This run uses the IHP SG13G2 PDK with a modified .lib file. The gates' delay, capacitance and power values were changed, so the results differ from those of the original IHP SG13G2. The other PDK files (.lef, .gds, wire RC) are unchanged.

<file path="src/rtl/stream_mux_n.sv">
// N-to-1 valid/ready stream mux with static or round-robin arbitration,
// packet locking on in_last and a one-deep registered output.
module stream_mux_n #(
  parameter int N     = 4,
  parameter int WIDTH = 8,
  parameter int SW    = 2
) (
  input  logic               clk,
  input  logic               rst_n,
  input  logic               mode,
  input  logic [SW-1:0]      sel,
  input  logic [N-1:0]       in_valid,
  output logic [N-1:0]       in_ready,
  input  logic [N*WIDTH-1:0] in_data,
  input  logic [N-1:0]       in_last,
  output logic               out_valid,
  input  logic               out_ready,
  output logic [WIDTH-1:0]   out_data,
  output logic               out_last,
  output logic [SW-1:0]      out_ch
);

  typedef enum logic {
    S_IDLE   = 1'b0,
    S_LOCKED = 1'b1
  } state_t;

  state_t r_state;
  state_t w_state_nxt;

  logic [SW-1:0]    r_lock_ch;
  logic             r_lock_rr;
  logic [SW-1:0]    r_ptr;
  logic             r_out_valid;
  logic [WIDTH-1:0] r_out_data;
  logic             r_out_last;
  logic [SW-1:0]    r_out_ch;

  logic [SW-1:0]    w_grant;
  logic             w_grant_ok;
  logic             w_slot_free;
  logic             w_gvalid;
  logic             w_glast;
  logic [WIDTH-1:0] w_gdata;
  logic             w_accept;
  logic             w_rr;
  logic [SW-1:0]    w_ptr_nxt;
  logic [2*N-1:0]   w_dbl;
  logic [N-1:0]     w_rot;
  int               w_off;
  int               w_sum;

  assign w_slot_free = !r_out_valid || out_ready;
  assign w_accept    = w_slot_free && w_grant_ok && w_gvalid;
  // A locked packet keeps the arbitration mode it started with
  assign w_rr        = (r_state == S_LOCKED) ? r_lock_rr : mode;
  assign w_ptr_nxt   = (w_grant == SW'(N-1)) ? '0 : w_grant + 1'b1;

  always_ff @(posedge clk or negedge rst_n) begin
    if (!rst_n) begin
      r_state <= S_IDLE;
    end else begin
      r_state <= w_state_nxt;
    end
  end

  always_comb begin
    w_state_nxt = r_state;
    case (r_state)
      S_IDLE: begin
        if (w_accept && !w_glast) w_state_nxt = S_LOCKED;
      end
      S_LOCKED: begin
        if (w_accept && w_glast) w_state_nxt = S_IDLE;
      end
      default: w_state_nxt = S_IDLE;
    endcase
  end

  always_comb begin
    w_grant    = '0;
    w_grant_ok = 1'b0;
    w_dbl      = {in_valid, in_valid} >> r_ptr;
    w_rot      = w_dbl[N-1:0];
    w_off      = 0;
    w_sum      = 0;
    case (r_state)
      S_LOCKED: begin
        w_grant    = r_lock_ch;
        w_grant_ok = 1'b1;
      end
      default: begin
        if (!mode) begin
          w_grant    = sel;
          w_grant_ok = (int'(sel) < N);
        end else begin
          for (int k = N - 1; k >= 0; k--) begin
            if (w_rot[k]) w_off = k;
          end
          w_sum = int'(r_ptr) + w_off;
          if (w_sum >= N) w_sum = w_sum - N;
          w_grant    = SW'(w_sum);
          w_grant_ok = |in_valid;
        end
      end
    endcase
  end

  always_comb begin
    w_gvalid = 1'b0;
    w_glast  = 1'b0;
    w_gdata  = '0;
    in_ready = '0;
    for (int i = 0; i < N; i++) begin
      if (w_grant == SW'(i)) begin
        w_gvalid    = in_valid[i];
        w_glast     = in_last[i];
        w_gdata     = in_data[i*WIDTH +: WIDTH];
        in_ready[i] = rst_n && w_slot_free && w_grant_ok;
      end
    end
  end

  always_ff @(posedge clk or negedge rst_n) begin
    if (!rst_n) begin
      r_out_valid <= 1'b0;
      r_out_data  <= '0;
      r_out_last  <= 1'b0;
      r_out_ch    <= '0;
      r_lock_ch   <= '0;
      r_lock_rr   <= 1'b0;
      r_ptr       <= '0;
    end else begin
      if (w_accept) begin
        r_out_valid <= 1'b1;
        r_out_data  <= w_gdata;
        r_out_last  <= w_glast;
        r_out_ch    <= w_grant;
      end else if (out_ready) begin
        r_out_valid <= 1'b0;
      end
      if (w_accept && r_state == S_IDLE) begin
        r_lock_ch <= w_grant;
        r_lock_rr <= mode;
      end
      if (w_accept && w_glast && w_rr) begin
        r_ptr <= w_ptr_nxt;
      end
    end
  end

  assign out_valid = r_out_valid;
  assign out_data  = r_out_data;
  assign out_last  = r_out_last;
  assign out_ch    = r_out_ch;

endmodule
</file>
<file path="config.mk">
export PLATFORM = ihp-sg13g2
export DESIGN_NAME = stream_mux_n
export DESIGN_NICKNAME = d
export VERILOG_FILES = /design/src/rtl/stream_mux_n.sv
export SDC_FILE = /design/constraint.sdc
export NUM_CORES = 1
export LEC_CHECK = 0
export BUFFER_PORTS_ARGS = -buffer_cell sg13g2_buf_2
export CORE_UTILIZATION = 40
export CTS_BUF_LIST = sg13g2_buf_8 sg13g2_buf_16
export CTS_CLUSTER_SIZE = 6
export DETAILED_ROUTE_END_ITERATION = 6
export LIB_FILES = /design/modified/sg13g2_stdcell_typ_1p20V_25C.lib
export PLACE_DENSITY = 0.66
export SYNTH_ARGS = -nofsm -noshare
export SYNTH_HDL_FRONTEND = slang
export SYNTH_SLANG_ARGS = --single-unit
</file>
<file path="constraint.sdc">
create_clock -name clk -period 2.8 [get_ports clk]
set_clock_uncertainty 0.15 [all_clocks]
set_input_delay 0.56 -clock clk [delete_from_list [all_inputs] [get_ports clk]]
set_output_delay 0.56 -clock clk [all_outputs]
set_load 0.03 [all_outputs]
</file>
<file path="ihp-sg13g2_excerpts/config.mk">
# Excerpt of ihp-sg13g2/config.mk
# The design's config.mk overrides what is set with ?=.
export DONT_USE_CELLS += \
sg13g2_lgcp_1 \
sg13g2_sighold \
sg13g2_slgcp_1 \
sg13g2_dfrbp_2
export IO_PLACER_V ?= Metal2
export IO_PLACER_H ?= Metal3
export CORE_MARGIN ?= 17.5
export PLACE_DENSITY ?= 0.65
export MIN_ROUTING_LAYER    ?= Metal2
export MAX_ROUTING_LAYER    ?= Metal5
</file>
<file path="ihp-sg13g2_excerpts/tech.lef">
# Excerpt of ihp-sg13g2/lef/sg13g2_tech.lef
LAYER Metal2
  TYPE ROUTING ;
  DIRECTION VERTICAL ;
  PITCH 0.48 ;
  WIDTH 0.20 ;
END Metal2
LAYER Metal3
  TYPE ROUTING ;
  DIRECTION HORIZONTAL ;
  PITCH 0.42 ;
  WIDTH 0.20 ;
END Metal3
LAYER Metal4
  TYPE ROUTING ;
  DIRECTION VERTICAL ;
  PITCH 0.48 ;
  WIDTH 0.20 ;
END Metal4
LAYER Metal5
  TYPE ROUTING ;
  DIRECTION HORIZONTAL ;
  PITCH 0.42 ;
  WIDTH 0.20 ;
END Metal5
# Excerpt of ihp-sg13g2/lef/sg13g2_stdcell.lef
SITE CoreSite
  CLASS CORE ;
  SIZE 0.48 BY 3.78 ;
END CoreSite
</file>
<file path="ihp-sg13g2_excerpts/setRC.tcl">
# Excerpt of ihp-sg13g2/setRC.tcl
# Resistance in kohm and capacitance in pF, per um of wire. Final timing uses extracted values instead.
set_layer_rc -layer Metal2 -resistance 2.53519E-03 -capacitance 1.69121E-04
set_layer_rc -layer Metal3 -resistance 1.54329E-03 -capacitance 1.82832E-04
set_layer_rc -layer Metal4 -resistance 6.31424E-04 -capacitance 1.66454E-04
set_layer_rc -layer Metal5 -resistance 6.84051E-04 -capacitance 8.57431E-05
set_wire_rc -signal -resistance 2.07259E-03 -capacitance 1.73072E-04
set_wire_rc -clock -resistance 2.48603E-03 -capacitance 1.44812E-04
</file>
<file path="ihp-sg13g2_excerpts/modified/cells.lib">
/* modified .lib (not the original values) */
/* Excerpt of the modified library that the flow read. Cells: for some kinds of gate, the type with
   the most total area after synthesis of the first run. Some cells of the worst setup path after
   layout of the first run are included. Delay tables are given for some arcs of that path, cut to
   the rows and columns near its slews and loads. Where several tables fit an arc's edges, the
   slowest sets its delay; tables that set no delay on this path are left out. The other tables are
   samples, cut to their first index points. Other cells, attributes and tables are omitted. */
/* /design/modified/sg13g2_stdcell_typ_1p20V_25C.lib (modified) */
library (sg13g2_stdcell_typ_1p20V_25C) {
  delay_model : table_lookup;
  capacitive_load_unit (1,pf);
  leakage_power_unit : "1pW";
  time_unit : "1ns";
  voltage_unit : "1V";
  input_threshold_pct_fall : 50;
  input_threshold_pct_rise : 50;
  nom_voltage : 1.2;
  output_threshold_pct_fall : 50;
  output_threshold_pct_rise : 50;
  slew_lower_threshold_pct_fall : 20;
  slew_lower_threshold_pct_rise : 20;
  slew_upper_threshold_pct_fall : 80;
  slew_upper_threshold_pct_rise : 80;
  power_lut_template (POWER_7x7ds1) {
    variable_1 : input_transition_time;
    variable_2 : total_output_net_capacitance;
  }
  lu_table_template (TIMING_DELAY_7x7ds1) {
    variable_1 : input_net_transition;
    variable_2 : total_output_net_capacitance;
  }
  power_lut_template (passive_POWER_7x1ds1) {
    variable_1 : input_transition_time;
  }
  cell (sg13g2_a21oi_1) {
    area : 9.072;
    cell_leakage_power : 120.201;
    pin (Y) {
      direction : "output";
      function : "!((A1*A2)+B1)";
    }
    pin (A1) {
      direction : "input";
      capacitance : 0.00310434;
    }
    pin (A2) {
      direction : "input";
      capacitance : 0.00314097;
    }
    pin (B1) {
      direction : "input";
      capacitance : 0.00296464;
    }
  }
  cell (sg13g2_a221oi_1) {
    area : 14.5152;
    pin (Y) {
      direction : "output";
      function : "!((A1*A2)+(B1*B2)+C1)";
      timing () {
        related_pin : "B1";
        timing_sense : negative_unate;
        timing_type : combinational;
        when : "(A1 * !A2 * B2 * !C1)";
        cell_rise (TIMING_DELAY_7x7ds1) {
          index_1 ("0.0186, 0.0966, 0.174");
          index_2 ("0.0234, 0.039, 0.0648");
          values ( \
            "0.2044, 0.299313, 0.456052", \
            "0.224906, 0.32023, 0.477396", \
            "0.242823, 0.338387, 0.495795" \
          );
        }
      }
    }
    pin (A1) {
      direction : "input";
      capacitance : 0.00305555;
    }
    pin (A2) {
      direction : "input";
      capacitance : 0.00309254;
    }
    pin (B1) {
      direction : "input";
      capacitance : 0.00301227;
    }
    pin (B2) {
      direction : "input";
      capacitance : 0.00311121;
    }
    pin (C1) {
      direction : "input";
      capacitance : 0.00294158;
    }
  }
  cell (sg13g2_and2_1) {
    area : 9.072;
    cell_leakage_power : 239.441;
    pin (X) {
      direction : "output";
      function : "(A*B)";
      timing () {
        related_pin : "A";
        timing_sense : positive_unate;
        timing_type : combinational;
        cell_rise (TIMING_DELAY_7x7ds1) {
          index_1 ("0.0186, 0.0966");
          index_2 ("0.001, 0.0234, 0.039");
          values ( \
            "0.0556899, 0.113469, 0.150179", \
            "0.0827292, 0.141326, 0.177972" \
          );
        }
      }
    }
    pin (A) {
      direction : "input";
      capacitance : 0.00244086;
    }
    pin (B) {
      direction : "input";
      capacitance : 0.00243468;
    }
  }
  cell (sg13g2_buf_1) {
    area : 7.2576;
    pin (X) {
      direction : "output";
      function : "A";
      timing () {
        related_pin : "A";
        timing_sense : positive_unate;
        timing_type : combinational;
        cell_fall (TIMING_DELAY_7x7ds1) {
          index_1 ("0.0186, 0.0966, 0.174");
          index_2 ("0.0234, 0.039");
          values ( \
            "0.0830761, 0.109936", \
            "0.109445, 0.136355", \
            "0.125867, 0.152862" \
          );
        }
      }
    }
    pin (A) {
      direction : "input";
      capacitance : 0.00205968;
    }
  }
  cell (sg13g2_buf_8) {
    area : 23.5872;
    cell_leakage_power : 727.325;
    pin (X) {
      direction : "output";
      function : "A";
    }
    pin (A) {
      direction : "input";
      capacitance : 0.00779486;
    }
  }
  cell (sg13g2_dfrbpq_1) {
    area : 48.9888;
    cell_leakage_power : 801.51;
    pin (Q) {
      direction : "output";
      function : "IQ";
      timing () {
        related_pin : "CLK";
        timing_sense : non_unate;
        timing_type : rising_edge;
        cell_rise (TIMING_DELAY_7x7ds1) {
          index_1 ("0.0186, 0.0966, 0.174");
          index_2 ("0.001, 0.0234");
          values ( \
            "0.114108, 0.161736", \
            "0.141535, 0.189582", \
            "0.160273, 0.208232" \
          );
        }
      }
    }
    pin (CLK) {
      direction : "input";
      capacitance : 0.0026035;
      internal_power () {
        rise_power (passive_POWER_7x1ds1) {
          index_1 ("0.0186, 0.0966, 0.174");
          values ( \
            "0.0157969, 0.0152445, 0.0152823" \
          );
        }
      }
    }
    pin (D) {
      direction : "input";
      capacitance : 0.00133444;
    }
    pin (RESET_B) {
      direction : "input";
      capacitance : 0.00478146;
    }
    ff (IQ,IQN) {
      clear : "RESET_B'";
      clocked_on : "CLK";
      next_state : "D";
    }
  }
  cell (sg13g2_inv_1) {
    area : 5.4432;
    cell_leakage_power : 120.966;
    pin (Y) {
      direction : "output";
      function : "!(A)";
      timing () {
        related_pin : "A";
        timing_sense : negative_unate;
        timing_type : combinational;
        cell_fall (TIMING_DELAY_7x7ds1) {
          index_1 ("0.0966, 0.174, 0.3294");
          index_2 ("0.001, 0.0234, 0.039");
          values ( \
            "0.0265884, 0.0789595, 0.104173", \
            "0.0337726, 0.10177, 0.131435", \
            "0.0428586, 0.135903, 0.174172" \
          );
        }
      }
    }
    pin (A) {
      direction : "input";
      capacitance : 0.00246601;
    }
  }
  cell (sg13g2_mux2_1) {
    area : 18.144;
    cell_leakage_power : 502.532;
    pin (X) {
      direction : "output";
      function : "(!S*A0)+(S*A1)";
      timing () {
        related_pin : "A0";
        timing_sense : positive_unate;
        timing_type : combinational;
        cell_rise (TIMING_DELAY_7x7ds1) {
          index_1 ("0.0186, 0.0966");
          index_2 ("0.001, 0.0234");
          values ( \
            "0.0769849, 0.1458", \
            "0.111591, 0.18073" \
          );
        }
      }
      internal_power () {
        related_pin : "S";
        rise_power (POWER_7x7ds1) {
          index_1 ("0.0186, 0.0966, 0.174");
          index_2 ("0.001, 0.0234");
          values ( \
            "0.0160659, 0.0167395", \
            "0.0159042, 0.0165437", \
            "0.015849, 0.0163632" \
          );
        }
      }
    }
    pin (A0) {
      direction : "input";
      capacitance : 0.00266933;
    }
    pin (A1) {
      direction : "input";
      capacitance : 0.00276923;
    }
    pin (S) {
      direction : "input";
      capacitance : 0.0048483;
    }
  }
  cell (sg13g2_nand2_1) {
    area : 7.2576;
    cell_leakage_power : 116.994;
    pin (Y) {
      direction : "output";
      function : "!(A*B)";
    }
    pin (A) {
      direction : "input";
      capacitance : 0.00360741;
    }
    pin (B) {
      direction : "input";
      capacitance : 0.00372265;
    }
  }
  cell (sg13g2_nand2b_1) {
    area : 9.072;
    pin (Y) {
      direction : "output";
      function : "!(!A_N*B)";
      timing () {
        related_pin : "A_N";
        timing_sense : positive_unate;
        timing_type : combinational;
        cell_rise (TIMING_DELAY_7x7ds1) {
          index_1 ("0.0186, 0.0966");
          index_2 ("0.039, 0.0648");
          values ( \
            "0.11437, 0.165544", \
            "0.138587, 0.18971" \
          );
        }
      }
    }
    pin (A_N) {
      direction : "input";
      capacitance : 0.00280272;
    }
    pin (B) {
      direction : "input";
      capacitance : 0.00378171;
    }
  }
  cell (sg13g2_nor3_1) {
    area : 9.072;
    cell_leakage_power : 194.922;
    pin (Y) {
      direction : "output";
      function : "!(A+B+C)";
      timing () {
        related_pin : "B";
        timing_sense : negative_unate;
        timing_type : combinational;
        cell_rise (TIMING_DELAY_7x7ds1) {
          index_1 ("0.0186, 0.0966");
          index_2 ("0.001, 0.0234, 0.039");
          values ( \
            "0.0492169, 0.186414, 0.280781", \
            "0.0665732, 0.206237, 0.300858" \
          );
        }
      }
    }
    pin (A) {
      direction : "input";
      capacitance : 0.00334219;
    }
    pin (B) {
      direction : "input";
      capacitance : 0.00335471;
    }
    pin (C) {
      direction : "input";
      capacitance : 0.00321762;
    }
  }
  cell (sg13g2_o21ai_1) {
    area : 9.072;
    cell_leakage_power : 182.362;
    pin (Y) {
      direction : "output";
      function : "!((A1+A2)*B1)";
      timing () {
        related_pin : "A1";
        timing_sense : negative_unate;
        timing_type : combinational;
        cell_rise (TIMING_DELAY_7x7ds1) {
          index_1 ("0.0186, 0.0966");
          index_2 ("0.001, 0.0234, 0.039");
          values ( \
            "0.0481259, 0.161011, 0.238308", \
            "0.0686508, 0.184343, 0.261844" \
          );
        }
      }
      internal_power () {
        related_pin : "B1";
        rise_power (POWER_7x7ds1) {
          index_1 ("0.0186, 0.0966");
          index_2 ("0.001, 0.0234, 0.039");
          values ( \
            "0.00222672, 0.00290197, 0.00289195", \
            "0.00202507, 0.00259164, 0.00264287" \
          );
        }
      }
    }
    pin (A1) {
      direction : "input";
      capacitance : 0.00424815;
    }
    pin (A2) {
      direction : "input";
      capacitance : 0.00420916;
    }
    pin (B1) {
      direction : "input";
      capacitance : 0.00404413;
    }
  }
  cell (sg13g2_or4_1) {
    area : 14.5152;
    cell_leakage_power : 160.101;
    pin (X) {
      direction : "output";
      function : "(A+B+C+D)";
      timing () {
        related_pin : "A";
        timing_sense : positive_unate;
        timing_type : combinational;
        cell_rise (TIMING_DELAY_7x7ds1) {
          index_1 ("0.0186, 0.0966");
          index_2 ("0.001, 0.0234");
          values ( \
            "0.0587685, 0.119356", \
            "0.0962481, 0.156703" \
          );
        }
      }
    }
    pin (A) {
      direction : "input";
      capacitance : 0.00217379;
    }
    pin (B) {
      direction : "input";
      capacitance : 0.00209761;
    }
    pin (C) {
      direction : "input";
      capacitance : 0.00207009;
    }
    pin (D) {
      direction : "input";
      capacitance : 0.00200112;
    }
  }
  cell (sg13g2_xor2_1) {
    area : 14.5152;
    cell_leakage_power : 208.843;
    pin (X) {
      direction : "output";
      function : "(A^B)";
      timing () {
        related_pin : "A";
        timing_sense : non_unate;
        timing_type : combinational;
        cell_rise (TIMING_DELAY_7x7ds1) {
          index_1 ("0.0186, 0.0966");
          index_2 ("0.001, 0.0234, 0.039");
          values ( \
            "0.0364102, 0.118214, 0.17424", \
            "0.0541506, 0.138736, 0.194945" \
          );
        }
      }
    }
    pin (A) {
      direction : "input";
      capacitance : 0.00586018;
    }
    pin (B) {
      direction : "input";
      capacitance : 0.00523832;
    }
  }
}
</file>
The following results are with the modified .lib, not the original.
Word-level counts from Yosys, hierarchy flattened
Index checks and enable logic that the tools add are counted.
{"block": "word_totals", "reg_bits": 18, "inputBits": 46, "rom_bits": 0, "memories": 0, "ram_bits": 0, "latchBits": 0}
{"block": "op_classes", "n_mul": 0, "shifts": 1, "reduce_logical": 14, "bitwise": 1, "magnitude_cmp": 1, "addsub": 3, "div": 0, "muxes": 34, "eq_ne": 3}
{"operator": "32-bit two-way mux", "count": 5}
{"operator": "3-bit by 32-bit adder with 32-bit output", "count": 1}
{"operator": "32-bit by 4-bit >= comparator with 1-bit output (second input constant)", "count": 1}
{"operator": "8-bit two-way mux", "count": 4}
{"operator": "1-bit two-way mux", "count": 19}
{"operator": "2-bit two-way mux", "count": 5}
{"operator": "1-bit logical AND", "count": 8}
{"operator": "8-bit by 2-bit >> shifter with 4-bit output", "count": 1}
{"operator": "2-bit == test (second input constant)", "count": 2}
{"operator": "4-bit OR reduction", "count": 1}
{"operator": "2-bit by 1-bit adder with 2-bit output (second input constant)", "count": 1}
{"operator": "2-bit by 1-bit == test with 1-bit output (second input constant)", "count": 1}
{"operator": "1-bit logical NOT", "count": 2}
{"operator": "2-bit logical NOT", "count": 1}
{"operator": "1-bit case mux with 2 select lines", "count": 1}
{"operator": "2-bit nonzero test", "count": 1}
{"operator": "2-bit by 1-bit subtractor with 2-bit output (second input constant)", "count": 1}
{"operator": "1-bit logical OR", "count": 1}
{"operator": "1-bit NOT", "count": 1}

Logic depth before layout (Yosys ltp)
Gate-level depths: netlist of the first run.
{"block": "logic_depth", "ltp_word": 21, "depth_mapped": 10, "depth_no_buf": 7}

Worst setup path after synthesis of the first run
OpenSTA, ideal clock, no wires.
{"block": "synth_path", "path_type": "input to output", "start": "input port in_valid[0]", "end": "output port in_ready[1]", "setup_slack_ps": 703, "cell_stages": 7, "required_time_ps": 2090, "arrival_ps": 1387, "cell_sequence": "buf_8 > a221oi_1 > a21oi_1 > o21ai_1 > buf_1 > inv_1 > nor3_1"}
{"block": "synth_between", "elab_chain_cells": 14, "word_cells_on_any_way": 19}
{"element": "start: declaration", "line_no": "12", "text": "input logic [N-1:0] in_valid,"}
{"element": "8-bit by 2-bit >> shifter with 4-bit output", "line_no": "83", "text": "w_dbl = {in_valid, in_valid} >> r_ptr;"}
{"element": "2-bit two-way mux", "line_no": "98", "text": "if (w_rot[k]) w_off = k;"}
{"element": "32-bit two-way mux (3 in series)", "line_no": "98"}
{"element": "32-bit two-way mux", "line_no": "93", "text": "if (!mode) begin"}
{"element": "32-bit two-way mux", "line_no": "87", "text": "case (r_state)"}
{"element": "3-bit by 32-bit adder with 32-bit output", "line_no": "100", "text": "w_sum = int'(r_ptr) + w_off;"}
{"element": "32-bit by 4-bit >= comparator with 1-bit output / 2-bit by 1-bit subtractor with 2-bit output (equally long branches)", "line_no": "101", "text": "if (w_sum >= N) w_sum = w_sum - N;"}
{"element": "2-bit two-way mux", "line_no": "101"}
{"element": "2-bit two-way mux", "line_no": "93"}
{"element": "2-bit two-way mux", "line_no": "87"}
{"element": "2-bit by 1-bit == test with 1-bit output", "line_no": "115", "text": "if (w_grant == SW'(i)) begin"}
{"element": "1-bit two-way mux (*)", "line_no": "115"}
{"element": "end: declaration", "line_no": "13", "text": "output logic [N-1:0] in_ready,"}
Every way passes the cells marked *; elsewhere a longest branch is shown, timed or not. The select of a mux whose other input is x is not followed.

Final worst setup path of the first run
{"block": "layout_path", "start": "input port in_valid[0]", "end": "output port in_ready[3]"}
{"block": "layout_between", "elab_chain_cells": 14, "word_cells_on_any_way": 19}
{"element": "8-bit by 2-bit >> shifter with 4-bit output", "line_no": "83"}
{"element": "2-bit two-way mux", "line_no": "98"}
{"element": "32-bit two-way mux (3 in series)", "line_no": "98"}
{"element": "32-bit two-way mux", "line_no": "93"}
{"element": "32-bit two-way mux", "line_no": "87"}
{"element": "3-bit by 32-bit adder with 32-bit output", "line_no": "100"}
{"element": "32-bit by 4-bit >= comparator with 1-bit output / 2-bit by 1-bit subtractor with 2-bit output (equally long branches)", "line_no": "101"}
{"element": "2-bit two-way mux", "line_no": "101"}
{"element": "2-bit two-way mux", "line_no": "93"}
{"element": "2-bit two-way mux", "line_no": "87"}
{"element": "2-bit == test", "line_no": "115"}
{"element": "1-bit two-way mux (*)", "line_no": "115"}
Marks and branches as above.

Cells and area after synthesis of the first run, for the excerpt's cell types
{"cell": "dfrbpq_1", "count": 18, "total_area_um2": 881.8}
{"cell": "mux2_1", "count": 38, "total_area_um2": 689.5}
{"cell": "o21ai_1", "count": 13, "total_area_um2": 117.9}
{"cell": "nand2_1", "count": 8, "total_area_um2": 58.1}
{"cell": "and2_1", "count": 6, "total_area_um2": 54.4}
{"cell": "inv_1", "count": 9, "total_area_um2": 49.0}
{"cell": "buf_8", "count": 2, "total_area_um2": 47.2}
{"cell": "a21oi_1", "count": 5, "total_area_um2": 45.4}
{"cell": "nor3_1", "count": 5, "total_area_um2": 45.4}
{"cell": "a221oi_1", "count": 3, "total_area_um2": 43.5}
{"cell": "nand2b_1", "count": 4, "total_area_um2": 36.3}
{"cell": "or4_1", "count": 2, "total_area_um2": 29.0}
{"cell": "xor2_1", "count": 1, "total_area_um2": 14.5}
{"cell": "buf_1", "count": 1, "total_area_um2": 7.3}
{"cell": "other types (13)", "count": 31, "total_area_um2": 328.3}
{"cell": "all cells", "count": 146, "total_area_um2": 2447.5}

Worst setup path after layout of the first run, arc by arc
Loads are pin plus wire capacitance. Wire resistance can move a delay away from a plain table lookup.
{"block": "layout_launch", "path_type": "input to output", "port_arrival_ns": 0.5600}
{"cell": "buf_2", "arc": "A -> X", "edge_in_out": "fall -> fall", "input_wire_delay_ns": 0.0000, "input_slew_ns": 0.0000, "fanout": 4, "output_load_pF": 0.0136, "arc_delay_ns": 0.0533, "t_out_ns": 0.6133}
{"cell": "buf_1", "arc": "A -> X", "edge_in_out": "fall -> fall", "input_wire_delay_ns": 0.0002, "input_slew_ns": 0.0250, "fanout": 7, "output_load_pF": 0.0288, "arc_delay_ns": 0.0944, "t_out_ns": 0.7079}
{"cell": "nor2b_1", "arc": "B_N -> Y", "edge_in_out": "fall -> fall", "input_wire_delay_ns": 0.0001, "input_slew_ns": 0.0731, "fanout": 1, "output_load_pF": 0.0043, "arc_delay_ns": 0.0624, "t_out_ns": 0.7703}
{"cell": "a221oi_1", "arc": "B1 -> Y", "edge_in_out": "fall -> rise", "input_wire_delay_ns": 0.0000, "input_slew_ns": 0.0244, "fanout": 7, "output_load_pF": 0.0293, "arc_delay_ns": 0.2419, "t_out_ns": 1.0123}
{"cell": "nor2b_1", "arc": "B_N -> Y", "edge_in_out": "rise -> rise", "input_wire_delay_ns": 0.0004, "input_slew_ns": 0.2876, "fanout": 2, "output_load_pF": 0.0085, "arc_delay_ns": 0.1337, "t_out_ns": 1.1464}
{"cell": "nand2b_1", "arc": "A_N -> Y", "edge_in_out": "rise -> rise", "input_wire_delay_ns": 0.0000, "input_slew_ns": 0.0670, "fanout": 8, "output_load_pF": 0.0430, "arc_delay_ns": 0.1368, "t_out_ns": 1.2832}
{"cell": "inv_1", "arc": "A -> Y", "edge_in_out": "rise -> fall", "input_wire_delay_ns": 0.0008, "input_slew_ns": 0.1344, "fanout": 2, "output_load_pF": 0.0080, "arc_delay_ns": 0.0487, "t_out_ns": 1.3327}
{"cell": "nor3_1", "arc": "B -> Y", "edge_in_out": "fall -> rise", "input_wire_delay_ns": 0.0000, "input_slew_ns": 0.0338, "fanout": 1, "output_load_pF": 0.0030, "arc_delay_ns": 0.0651, "t_out_ns": 1.3979}
{"cell": "buf_2", "arc": "A -> X", "edge_in_out": "rise -> rise", "input_wire_delay_ns": 0.0000, "input_slew_ns": 0.0595, "fanout": 1, "output_load_pF": 0.0336, "arc_delay_ns": 0.0968, "t_out_ns": 1.4947}
{"block": "layout_path_end", "arrival_ns": 1.4951, "required_time_ns": 2.0900, "setup_slack_ns": 0.5949}

The following results are with the modified .lib, not the original.
==> results of run 1 <==
## through the flow
step                      hold slack [ns]  instances  power (W)  instance area (um2)
final                              0.0585        216    0.00212                 3100
after global routing               0.0761        216    0.00221                 3100
after CTS                          0.0608        216    0.00213                 3100
after detailed placement           0.0559        209    0.00182                 2970
after global placement             0.0530        209    0.00180                 2970
after floorplan                    0.0528        146    0.00159                 2450
## power breakdown
group	total (W)	internal [W]	switching, W
clock network	0.000306	0.000239	0.0000665
logic	0.00102	0.000634	0.000382
registers	0.000803	0.000746	0.0000562
## state kept, by name, summed over array words and instances (netlist names)
name and flops:
out_valid 1, out_last 1, r_lock_rr 1, r_state 1
out_ch 2, r_lock_ch 2, r_ptr 2, out_data 8
## worst paths after layout
kind                             start      endpoint  slack (ns)  depth (start not counted)
max in group asynchronous        rst_n   out_data[2]        1.85                          2
max                        in_valid[0]   in_ready[3]        0.59                          9
max reg2reg                   r_ptr[0]     out_ch[1]        1.08                         10
min                           out_last      out_last        0.06                          2
min in group asynchronous        rst_n  r_lock_ch[1]        0.45                          1
min reg2reg                   out_last      out_last        0.06                          2
## cells in the mapped netlist
| cell | instances |
|---|---|
| sg13g2_a22oi_1 | 4 |
| sg13g2_nor2_1 | 6 |
| sg13g2_nand3b_1 | 2 |
| sg13g2_buf_2 | 1 |
| sg13g2_buf_4 | 2 |
| sg13g2_buf_8 | 2 |
| sg13g2_xor2_1 | 1 |
| sg13g2_buf_1 | 1 |
| sg13g2_or4_1 | 2 |
| sg13g2_or3_1 | 1 |
| sg13g2_nand4_1 | 1 |
| sg13g2_and2_1 | 6 |
| sg13g2_nor2_2 | 1 |
| sg13g2_a21oi_1 | 5 |
| sg13g2_dfrbpq_1 | 18 |
| sg13g2_and3_1 | 1 |
| sg13g2_o21ai_1 | 13 |
| sg13g2_a221oi_1 | 3 |
| sg13g2_nor3_1 | 5 |
| sg13g2_a21o_1 | 3 |
| sg13g2_inv_1 | 9 |
| sg13g2_nand3_1 | 4 |
| sg13g2_mux2_2 | 1 |
| sg13g2_nand2b_1 | 4 |
| sg13g2_nand2_1 | 8 |
| sg13g2_nor2b_1 | 4 |
| sg13g2_mux2_1 | 38 |
## routing by layer
metal | global-route usage [%] | part of all wire [%]
Metal2 | 17.8 | 61
Metal3 | 8.80 | 38
Metal5 | 0 | 0
Metal4 | 0 | 1.1
## cell families after synthesis
| group | count (synthesis) | share of synthesized area [%] |
|---|---|---|
| mux | 39 | 29.0 |
| buf+inv | 15 | 5.78 |
| simple gates | 45 | 16.8 |
| xor+xnor | 1 | 0.593 |
| flops | 18 | 36.0 |
| compound gates | 28 | 11.8 |
## critical path, delay by kind of cell
family / cells / cell delay [ns]
and+or+nand+nor: 4 / 0.40
AOI/OAI and AO/OA: 1 / 0.24
buffers and inverters: 4 / 0.29
## layout make-up
cell class	count	area share (%)
sequential	18	28.5
clock buffer	5	3.81
inverter	9	1.58
multi-input combinational	113	46.0
timing repair buffer	69	19.8
clock inverter	2	0.352
==> summary.md, run 1 <==
| Metric | Value |
|---|---|
| Run status | finished clean |
| Setup Viol. Count Final | 0 |
| Register area share after synthesis | between 30% and 40% |
| Distinct cell type count of the synthesized netlist | 27 |
| Maximum capacitance violations | 0 |
| Clk buf depth | 2 |
| Most common library cell in the layout ignoring fill and taps | sg13g2_buf_2 |
| Actual transition at the worst max-transition pin | around 0.29 ns |
| Wire length on Metal2 | 3540 um |
| Clock root buffer | sg13g2_buf_8 |
| Wire length of the first global-routing pass | between 8000 and 9000 um |
| Area share of the leading cell type in the synthesized netlist | 36.0% |
| Leakage power figure | 379 nW |
| Die X-Extent | roughly 110 um |
| Netlist area before placement | approximately 2400 um2 |
| Via count of the first global-routing pass | ~1,400 |
| Top fanout value on the critical path | 8 |
| Number of cell rows | 20 |
| Vert. Die Dim | roughly 110 um |
| CP arrival | about 1.5 ns |
| Cell area power density | between 600 and 700 nW/um2 |
| Area of the multi-input gates | 1420 um2 |
| Initial DRT Pass Iterations | 4 |
| Post-route setup TNS | 0 ns |
| Net count reported at finish | 262 |
| Cell type with the highest aggregate area in the netlist | sg13g2_dfrbpq_1 |
| Crit path largest cell delay | 0.24 ns |
| Fin worst setup slack | a little under 0.6 ns |
| Antenna violations before repair | 0 |
| RSZ-0062 raised after global routing | no |
| CTS tree | built |
| Relative max-transition margin | between 80% and 90% |
| Element type at the critical path start | primary input |
| Number of inserted diodes | 0 |
| Worst-path clk slew | about 0.020 ns |
| Global route overflow | 0 |
| Most frequent cells in the layout | sg13g2_buf_2, sg13g2_mux2_1, sg13g2_dfrbpq_1, sg13g2_o21ai_1, sg13g2_inv_1 |
| Clock insertion delay at the later pin of the skew report | roughly 0.10 ns |
| CTS Buf Count | 5 |
| Worst min-delay path category | reg -> reg |
| Core Footprint | between 5000 and 6000 um2 |
| Metal4 routed wirelength | ~65 um |
| # H-tree levels | 2 |
| Number of vias per cell | 5.95 |
| Pin count of the biggest net entering global routing | 9 |
| Fraction of layout instances using a drive strength above 1 | between 30% and 40% |
| Required time of the critical path | 2.09 ns |
| Number of max-fanout violations in the final report | 0 |
| Storage element area | 882 um2 |
| Synthesized instance count | around 150 |
| Setup fix buffers added after clock tree synthesis | 0 |
| Gr usage total | under 10% |
| CP Capture Type | output port |
| Port Buf Inserts | 61 |
| Fraction of the core area covered by cells at the end of the flow | a little over half |
| Worst VDD drop | ~7600 uV |
| Sinks on Clock Net | 18 |
| Final hold violation count | 0 |
| Final Cycle Share | about four fifths |
| Tap cells | 0 |
| Top-Level Pins | 62 |
| Detailed Route WL | 5840 um |
| Cells along the critical path | buf_2, buf_1, nor2b_1, a221oi_1, nor2b_1, nand2b_1, inv_1, nor3_1, buf_2 |
| Top area cells in the synthesized netlist | sg13g2_dfrbpq_1, sg13g2_mux2_1, sg13g2_o21ai_1 |
| Average instance area after synthesis | between 15 and 20 um2 |
| Synth Register Bits | 18 |
| Starting density of the core | about two fifths |
| Pre-CTS setup slack | 0.587 ns |
| Routed Antenna Nets | 0 |
| Count of routing violations after the opening detailed-route iteration | between 60 and 70 |
| Placer Congestion | between 0.5 and 0.6 |
| Cts-stage hold buffer count | 0 |
| Standard cell with the maximum stage delay on the critical path | sg13g2_a221oi_1 |
| Net count after synthesis | about 190 |
| Amount of wire on Metal3 after detailed routing | ~2200 um |
| Count of vias placed by the detailed router | about 1,300 |
| HPWL reported at the end of detailed placement | between 4000 and 5000 um |
| Clock period minus worst slack | between 2 and 2.5 ns |
| Die area | about 13,000 um2 |
| Type of the worst setup path | in -> out |
| Final Max Tran Viols | 0 |
| DRC violations left | 0 |
| Max Freq | between 400 and 500 MHz |
| Area delta synth->final | 26.5% |
| Average detailed-routed wire length per instance | 27.1 um |
| Warnings from Yosys | 1 |
| Fillcell total | 350 |
| Post-cts gate resize count | 0 |
Note: power is estimated with default switching activity, not from simulation.
==> run 2, diff against run 1 <==
Settings changed: ABC_AREA set to 1, PLACE_DENSITY 0.66 to 0.67.
Clock period 2.8 ns to 2.1 ns, I/O delays scaled along.
The following results are with the modified .lib, not the original.
==> summary.md, run 2 <==
| Metric | Value |
|---|---|
| Distinct cell type count of the synthesized netlist | 24 (-11%) |
| Antenna violations before repair | 0 (unchanged) |
| HPWL reported at the end of detailed placement | 4550 um (-6.0%) |
| Number of vias per cell | 5.27 (-11%) |
| Final hold slack | 0.0558 ns (-0.00277 ns) |
| Clock period minus worst slack | 1.82 ns |
| Tap cells | 0 (unchanged) |
| Top_reg_cell synth | sg13g2_dfrbpq_1 |
| Global route overflow | 0 (unchanged) |
| Count leader, synth | sg13g2_nand2_1 |
| Number of inserted diodes | 0 (unchanged) |
| Vert. Die Dim | 110 um (-2.9%) |
| Top-Level Pins | 62 (unchanged) |
| Clock root buffer | sg13g2_buf_8 |
| Fraction of layout instances using a drive strength above 1 | 30.8% (-0.68 points) |
| Net count after synthesis | 223 (+16%) |
| Average instance area after synthesis | 12.7 um2 (-24%) |
| Maximum capacitance violations | 0 (unchanged) |
| Relative max-transition margin | 93.5% (+5.0 points) |
| Average detailed-routed wire length per instance | 21.3 um (-21%) |
| Gr usage total | 6.37% (about the same) |
| Placer Congestion | 0.517 (-10%) |
| Worst-path clk slew | 0.02 ns (about the same) |
| Max Freq | 550 MHz |
| Area share of the leading cell type in the synthesized netlist | 39.2% (+3.2 points) |
| Clock insertion delay at the later pin of the skew report | 0.10 ns (about the same) |
| Total power draw | 0.00273 W (+29%) |
| Required time of the critical path | 1.53 ns (-0.56 ns) |
| Fraction of the core area covered by cells at the end of the flow | 55.1% (+2.4 points) |
| Element type at the critical path start | primary input |
| Total cell area at the placement stage | 2810 um2 (-5.1%) |
| Setup Viol. Count Final | 0 (unchanged) |
| Metal4 routed wirelength | 131 um (+100%) |
| Number of max-fanout violations in the final report | 0 (unchanged) |
| Register area share after synthesis | 39.2% (+3.2 points) |
| Detailed Route WL | 5330 um (-8.8%) |
| RSZ-0062 raised after global routing | no |
| CTS Buf Count | 5 (unchanged) |
| CP arrival | 1.25 ns (-0.25 ns) |
| Post-cts gate resize count | 0 (unchanged) |
| Critical R2R Capture | out_data[2] |
| Post-route setup TNS | 0 ns (unchanged) |
| Wire length on Metal2 | 3050 um (-14%) |
| Most frequent cells in the layout | sg13g2_buf_2, sg13g2_nand2_1, sg13g2_inv_1, sg13g2_nor2_1, sg13g2_dfrbpq_1 |
| # H-tree levels | 2 (unchanged) |
| CP Capture Type | output port |
| Fillcell total | 350 (unchanged) |
| Crit path largest cell delay | 0.11 ns (-0.13 ns) |
| Net count reported at finish | 296 (+13%) |
| Standard cell with the maximum stage delay on the critical path | sg13g2_a21oi_2 |
| Sink of the worst hold path | out_data[7] |
| Register-to-Register Setup Slack | 0.59 ns (-0.49 ns) |
| Run status | finished clean |
| Final hold violation count | 0 (unchanged) |
| Cell type with the highest aggregate area in the netlist | sg13g2_dfrbpq_1 |
| Hold Path Stages | 2 (unchanged) |
| Final Max Tran Viols | 0 (unchanged) |
| Pin count of the biggest net entering global routing | 9 (unchanged) |
| Synthesized instance count | 177 (+21%) |
| Warnings from Yosys | 1 (unchanged) |
| Count of routing violations after the opening detailed-route iteration | 70 (+7.7%) |
| Synth Register Bits | 18 (unchanged) |
| R2r startpoint | r_ptr[0] |
| Most common library cell in the layout ignoring fill and taps | sg13g2_buf_2 |
| Die area | 12,100 um2 (-5.6%) |
| Cts-stage hold buffer count | 0 (unchanged) |
| Cells along the critical path | buf_2, nand2_1, nand3_1, nand2_2, nand2_1, nand2_1, nor2b_1, a21oi_1, xnor2_1, a21oi_2, inv_1, nand2_1, nor2_1, buf_2 |
| Port Buf Inserts | 61 (unchanged) |
| Number of cell rows | 19 (-5.0%) |
| Area delta synth->final | 30.8% |
| Clk buf depth | 2 (unchanged) |
| List of most frequent post-synthesis cells | sg13g2_nand2_1, sg13g2_nor2_1, sg13g2_inv_1 |
| Netlist area before placement | 2250 um2 (-8.1%) |
| Top area cells in the synthesized netlist | sg13g2_dfrbpq_1, sg13g2_nand2_1, sg13g2_nor2_1 |
| Setup fix buffers added after clock tree synthesis | 0 (unchanged) |
| Routed Antenna Nets | 0 (unchanged) |
| Leakage power figure | 310 nW (-18%) |
| CTS tree | built |
| Type of the worst setup path | in -> out |
| Actual transition at the worst max-transition pin | 0.163 ns (-0.124 ns) |
| Via count of the first global-routing pass | 1,357 (-0.37%) |
| Core Footprint | 5340 um2 (-9.1%) |
| Worst VDD drop | 11,900 uV (+55%) |
| Number of flip-flops under the largest register name | 8 (unchanged) |
| Starting density of the core | 42.1% (+0.47 points) |
| Reg2reg path depth | 18 (+8) |
| Wire length of the first global-routing pass | 8440 um (-6.0%) |
| Amount of wire on Metal3 after detailed routing | 2140 um (-4.5%) |
| Final Cycle Share | ~87% |
| Cell area power density | 928 nW/um2 (+35%) |
| Sinks on Clock Net | 18 (unchanged) |
| Initial DRT Pass Iterations | 4 (unchanged) |
| Worst min-delay path category | reg -> reg |
| Die X-Extent | 110 um (-2.9%) |
| Count of vias placed by the detailed router | 1,318 (+2.5%) |
| Most frequent cell on the critical path | sg13g2_nand2_1 |
| DRC violations left | 0 (unchanged) |
| Launching element of the worst setup path | in_valid[1] |
| Min-Delay Startpoint | out_data[7] |
| Final instance area | 2940 um2 (-4.9%) |
| Top fanout value on the critical path | 8 (unchanged) |
[run 2: layout make-up]
cell class / instances / area, um2 / area share [%]
Sequential cell: 18 / 882 / 30.0
Clock inverter: 2 / 10.9 / 0.370
Inverter: 26 / 149 / 5.06
Clock buffer: 5 / 118 / 4.01
Timing Repair Buffer: 69 / 611 / 20.8
Multi-Input combinational cell: 130 / 1170 / 39.8
[run 2: worst max-delay path, delay by kind of cell]
| kind | cells | cell delay (ns) |
|---|---|---|
| AOI/OAI and AO/OA | 2 | 0.16 |
| and+or+nand+nor | 8 | 0.40 |
| xor gates and xnor gates | 1 | 0.08 |
| buffers and inverters | 3 | 0.19 |
[run 2: metrics by stage]
step           setup WS (ns)  instances
6_report               0.282        250
3_3_place_gp           0.313        243
2_1_floorplan          0.394        177
4_1_cts                0.283        250
3_5_place_dp           0.285        243
5_1_grt                0.179        250
[run 2: cell families (layout without fill, tap and decap cells)]
kind of cell              count (synthesis)  after routing  share of synthesized area (%)
and+or+nand+nor                          87             87                           31.5
AOI/OAI and AO/OA                        42             42                           20.0
buffers and inverters                    29            102                           8.71
DFF                                      18             18                           39.2
xor gates and xnor gates                  1              1                          0.645
[run 2: power breakdown]
group	switching (W)	total (W)	internal [W]
sequential	0.0000745	0.00110	0.00102
clock	0.0000883	0.000407	0.000319
combinational	0.000689	0.00123	0.000537
total	0.000852	0.00273	0.00188
[run 2: how the worst max path moves through the flow]
stage / to / slack, ns / cells after the start
after CTS: in_ready[3] / 0.28 / 14
after global routing: in_ready[3] / 0.18 / 14
after detailed placement: in_ready[3] / 0.29 / 14
after floorplan: in_ready[2] / 0.39 / 11
final: in_ready[3] / 0.28 / 14
after global placement: in_ready[3] / 0.31 / 13
[run 2: per-layer routing]
layer	GRT usage (%)	part of all wire [%]	vias up
Metal5	0	0.075	-
Metal4	0	2.5	2
Metal3	9.23	40	27
Metal2	17.3	57	544
Metal1	-	-	745
==> run 3, diff against run 2 <==
Settings changed: CORE_UTILIZATION 40 to 35, PLACE_DENSITY 0.67 to 0.6.
The following results are with the modified .lib, not the original.
==> summary.md, run 3 (synthesized netlist as in run 2, its figures left out) <==
| Metric | Value |
|---|---|
| Fraction of the core area covered by cells at the end of the flow | 48.9% (-6.2 points) |
| Fraction of layout instances using a drive strength above 1 | 30.8% (unchanged) |
| Leakage power figure | 407 nW (+31%) |
| Global route overflow | 0 (unchanged) |
| Clock root buffer | sg13g2_buf_8 |
| Number of max-fanout violations in the final report | 0 (unchanged) |
| P_int | 0.00188 W (about the same) |
| Wire length on Metal2 | 3010 um (-1.4%) |
| HPWL reported at the end of detailed placement | 4680 um (+2.9%) |
| Via count of the first global-routing pass | 1,393 (+2.7%) |
| # H-tree levels | 2 (unchanged) |
| Critical R2R Capture | r_ptr[1] |
| Clock insertion delay at the later pin of the skew report | 0.10 ns (about the same) |
| Cell area power density | 928 nW/um2 (about the same) |
| Hold Path Stages | 2 (unchanged) |
| Amount of wire on Metal3 after detailed routing | 2360 um (+10%) |
| Initial DRT Pass Iterations | 4 (unchanged) |
| Fillcell total | 383 (+9.4%) |
| Register-to-Register Setup Slack | 0.61 ns (+0.02 ns) |
| CTS tree | built |
| Min-Delay Startpoint | out_data[7] |
| Max Freq | 543 MHz (-1.2%) |
| Number of inserted diodes | 0 (unchanged) |
| Antenna violations before repair | 0 (unchanged) |
| Relative max-transition margin | 93.2% (-0.26 points) |
| Proportion of power drawn by the clock network | 14.8% (about the same) |
| Most common library cell in the layout ignoring fill and taps | sg13g2_buf_2 |
| Count of vias placed by the detailed router | 1,349 (+2.4%) |
| R2r startpoint | r_ptr[0] |
| Setup fix buffers added after clock tree synthesis | 0 (unchanged) |
| Sinks on Clock Net | 18 (unchanged) |
| Count of routing violations after the opening detailed-route iteration | 77 (+10%) |
| Detailed Route WL | 5440 um (+2.2%) |
| Run status | finished clean |
| Gr usage total | 5.92% (-0.45 points) |
| Setup Viol. Count Final | 0 (unchanged) |
| Die X-Extent | 115 um (+4.7%) |
| Top-Level Pins | 62 (unchanged) |
| Die area | 13,300 um2 (+9.6%) |
| Starting density of the core | 37.3% (-4.8 points) |
| CP arrival | 1.27 ns (+0.02 ns) |
| CTS Buf Count | 5 (unchanged) |
| Routed Antenna Nets | 0 (unchanged) |
| Switching share of power | 31.2% (+0.035 points) |
| Average detailed-routed wire length per instance | 21.8 um (+2.2%) |
| Area of the multi-input gates | 1170 um2 (unchanged) |
| Total net switching power | 0.000853 W (+0.13%) |
| Worst VDD drop | 3980 uV (-66%) |
| Clk buf depth | 2 (unchanged) |
| Core Footprint | 6020 um2 (+13%) |
| Reg2reg path depth | 18 (unchanged) |
| Final hold violation count | 0 (unchanged) |
| Top fanout value on the critical path | 8 (unchanged) |
| Wire length of the first global-routing pass | 8510 um (+0.85%) |
| Post-cts gate resize count | 0 (unchanged) |
| Number of vias per cell | 5.40 (+2.4%) |
| Combinational power share | 45.1% (+0.2 points) |
| Part of the power in registers | 40.1% (about the same) |
| Storage element area | 882 um2 (unchanged) |
| Final Cycle Share | 87.6% (+1.1 points) |
| Maximum capacitance violations | 0 (unchanged) |
| Worst-path clk slew | 0.02 ns (about the same) |
| Post-route setup TNS | 0 ns (unchanged) |
| Element type at the critical path start | primary input |
| Worst min-delay path category | reg -> reg |
| Clock period minus worst slack | 1.84 ns (+0.0223 ns) |
| Port Buf Inserts | 61 (unchanged) |
| Required time of the critical path | 1.53 ns (about the same) |
| RSZ-0062 raised after global routing | no |
| Actual transition at the worst max-transition pin | 0.170 ns (+0.00642 ns) |
| Net count reported at finish | 296 (unchanged) |
| Final Max Tran Viols | 0 (unchanged) |
| DRC violations left | 0 (unchanged) |
| Tap cells | 0 (unchanged) |
| Vert. Die Dim | 115 um (+4.7%) |
| Metal4 routed wirelength | 73 um (-44%) |
| Number of flip-flops under the largest register name | 8 (unchanged) |
| Number of cell rows | 20 (+1) |
| Area delta synth->final | 30.8% (unchanged) |
| Cts-stage hold buffer count | 0 (unchanged) |
| Placer Congestion | 0.519 (+0.39%) |
| CP Capture Type | output port |
| Sink of the worst hold path | out_data[7] |
| Pin count of the biggest net entering global routing | 9 (unchanged) |
| Most frequent cells in the layout | sg13g2_buf_2, sg13g2_nand2_1, sg13g2_inv_1, sg13g2_nor2_1, sg13g2_dfrbpq_1 |
| Type of the worst setup path | in -> out |
## run 3: cell counts in the layout (fill, tap and decap cells not counted)
Identical to the previous run, type by type.
## run 3: how the worst max path moves through the flow
stage	from	to	slack, ns
2_1_floorplan	in_valid[0]	in_ready[2]	0.39
4_1_cts	in_valid[1]	in_ready[3]	0.26
5_1_grt	in_valid[1]	in_ready[3]	0.13
3_5_place_dp	in_valid[1]	in_ready[3]	0.26
6_report	in_valid[1]	in_ready[3]	0.26
3_3_place_gp	in_valid[1]	in_ready[3]	0.28
## run 3: power groups by stage
stage	combinational [W]	clock (W)	sequential, W
after floorplan	0.000815	0	0.00118
after global placement	0.00124	0	0.00110
after detailed placement	0.00124	0	0.00110
after CTS	0.00124	0.000408	0.00110
after global routing	0.00137	0.000424	0.00111
final	0.00123	0.000404	0.00109
## run 3: area by class of cell
class,instances,share of cell area [%]
clock inverter,2,0.370
clock buffer,5,4.01
sequential,18,30.0
timing repair buffer,69,20.8
multi-input combinational,130,39.8
inverter,26,5.06
## run 3: critical path: stages
cell            delay (ns)
sg13g2_buf_2          0.05
sg13g2_nand2_1        0.04
sg13g2_nand3_1        0.08
sg13g2_nand2_2        0.04
sg13g2_nand2_1        0.05
sg13g2_nand2_1        0.03
sg13g2_nor2b_1        0.02
sg13g2_a21oi_1        0.06
sg13g2_xnor2_1        0.08
sg13g2_a21oi_2        0.11
sg13g2_inv_1          0.05
sg13g2_nand2_1        0.10
sg13g2_nor2_1         0.05
sg13g2_buf_2          0.09
## run 3: metrics by stage
stage	std cells	hold slack (ns)	setup WS, ns	total power (W)	instance area [um2]
2_1_floorplan	177	0.0427	0.394	0.00200	2250
3_3_place_gp	243	0.0535	0.276	0.00234	2810
3_5_place_dp	243	0.0530	0.256	0.00234	2810
4_1_cts	250	0.0577	0.256	0.00275	2940
5_1_grt	250	0.0713	0.134	0.00290	2940
6_report	250	0.0559	0.260	0.00273	2940
## run 3: per-layer routing
| metal | global-route usage, % | part of all wire (%) | vias up |
|---|---|---|---|
| Metal1 | - | - | 747 |
| Metal2 | 15.2 | 55 | 590 |
| Metal3 | 9.20 | 43 | 12 |
| Metal4 | 0 | 1.3 | 0 |
| Metal5 | 0 | 0 | - |
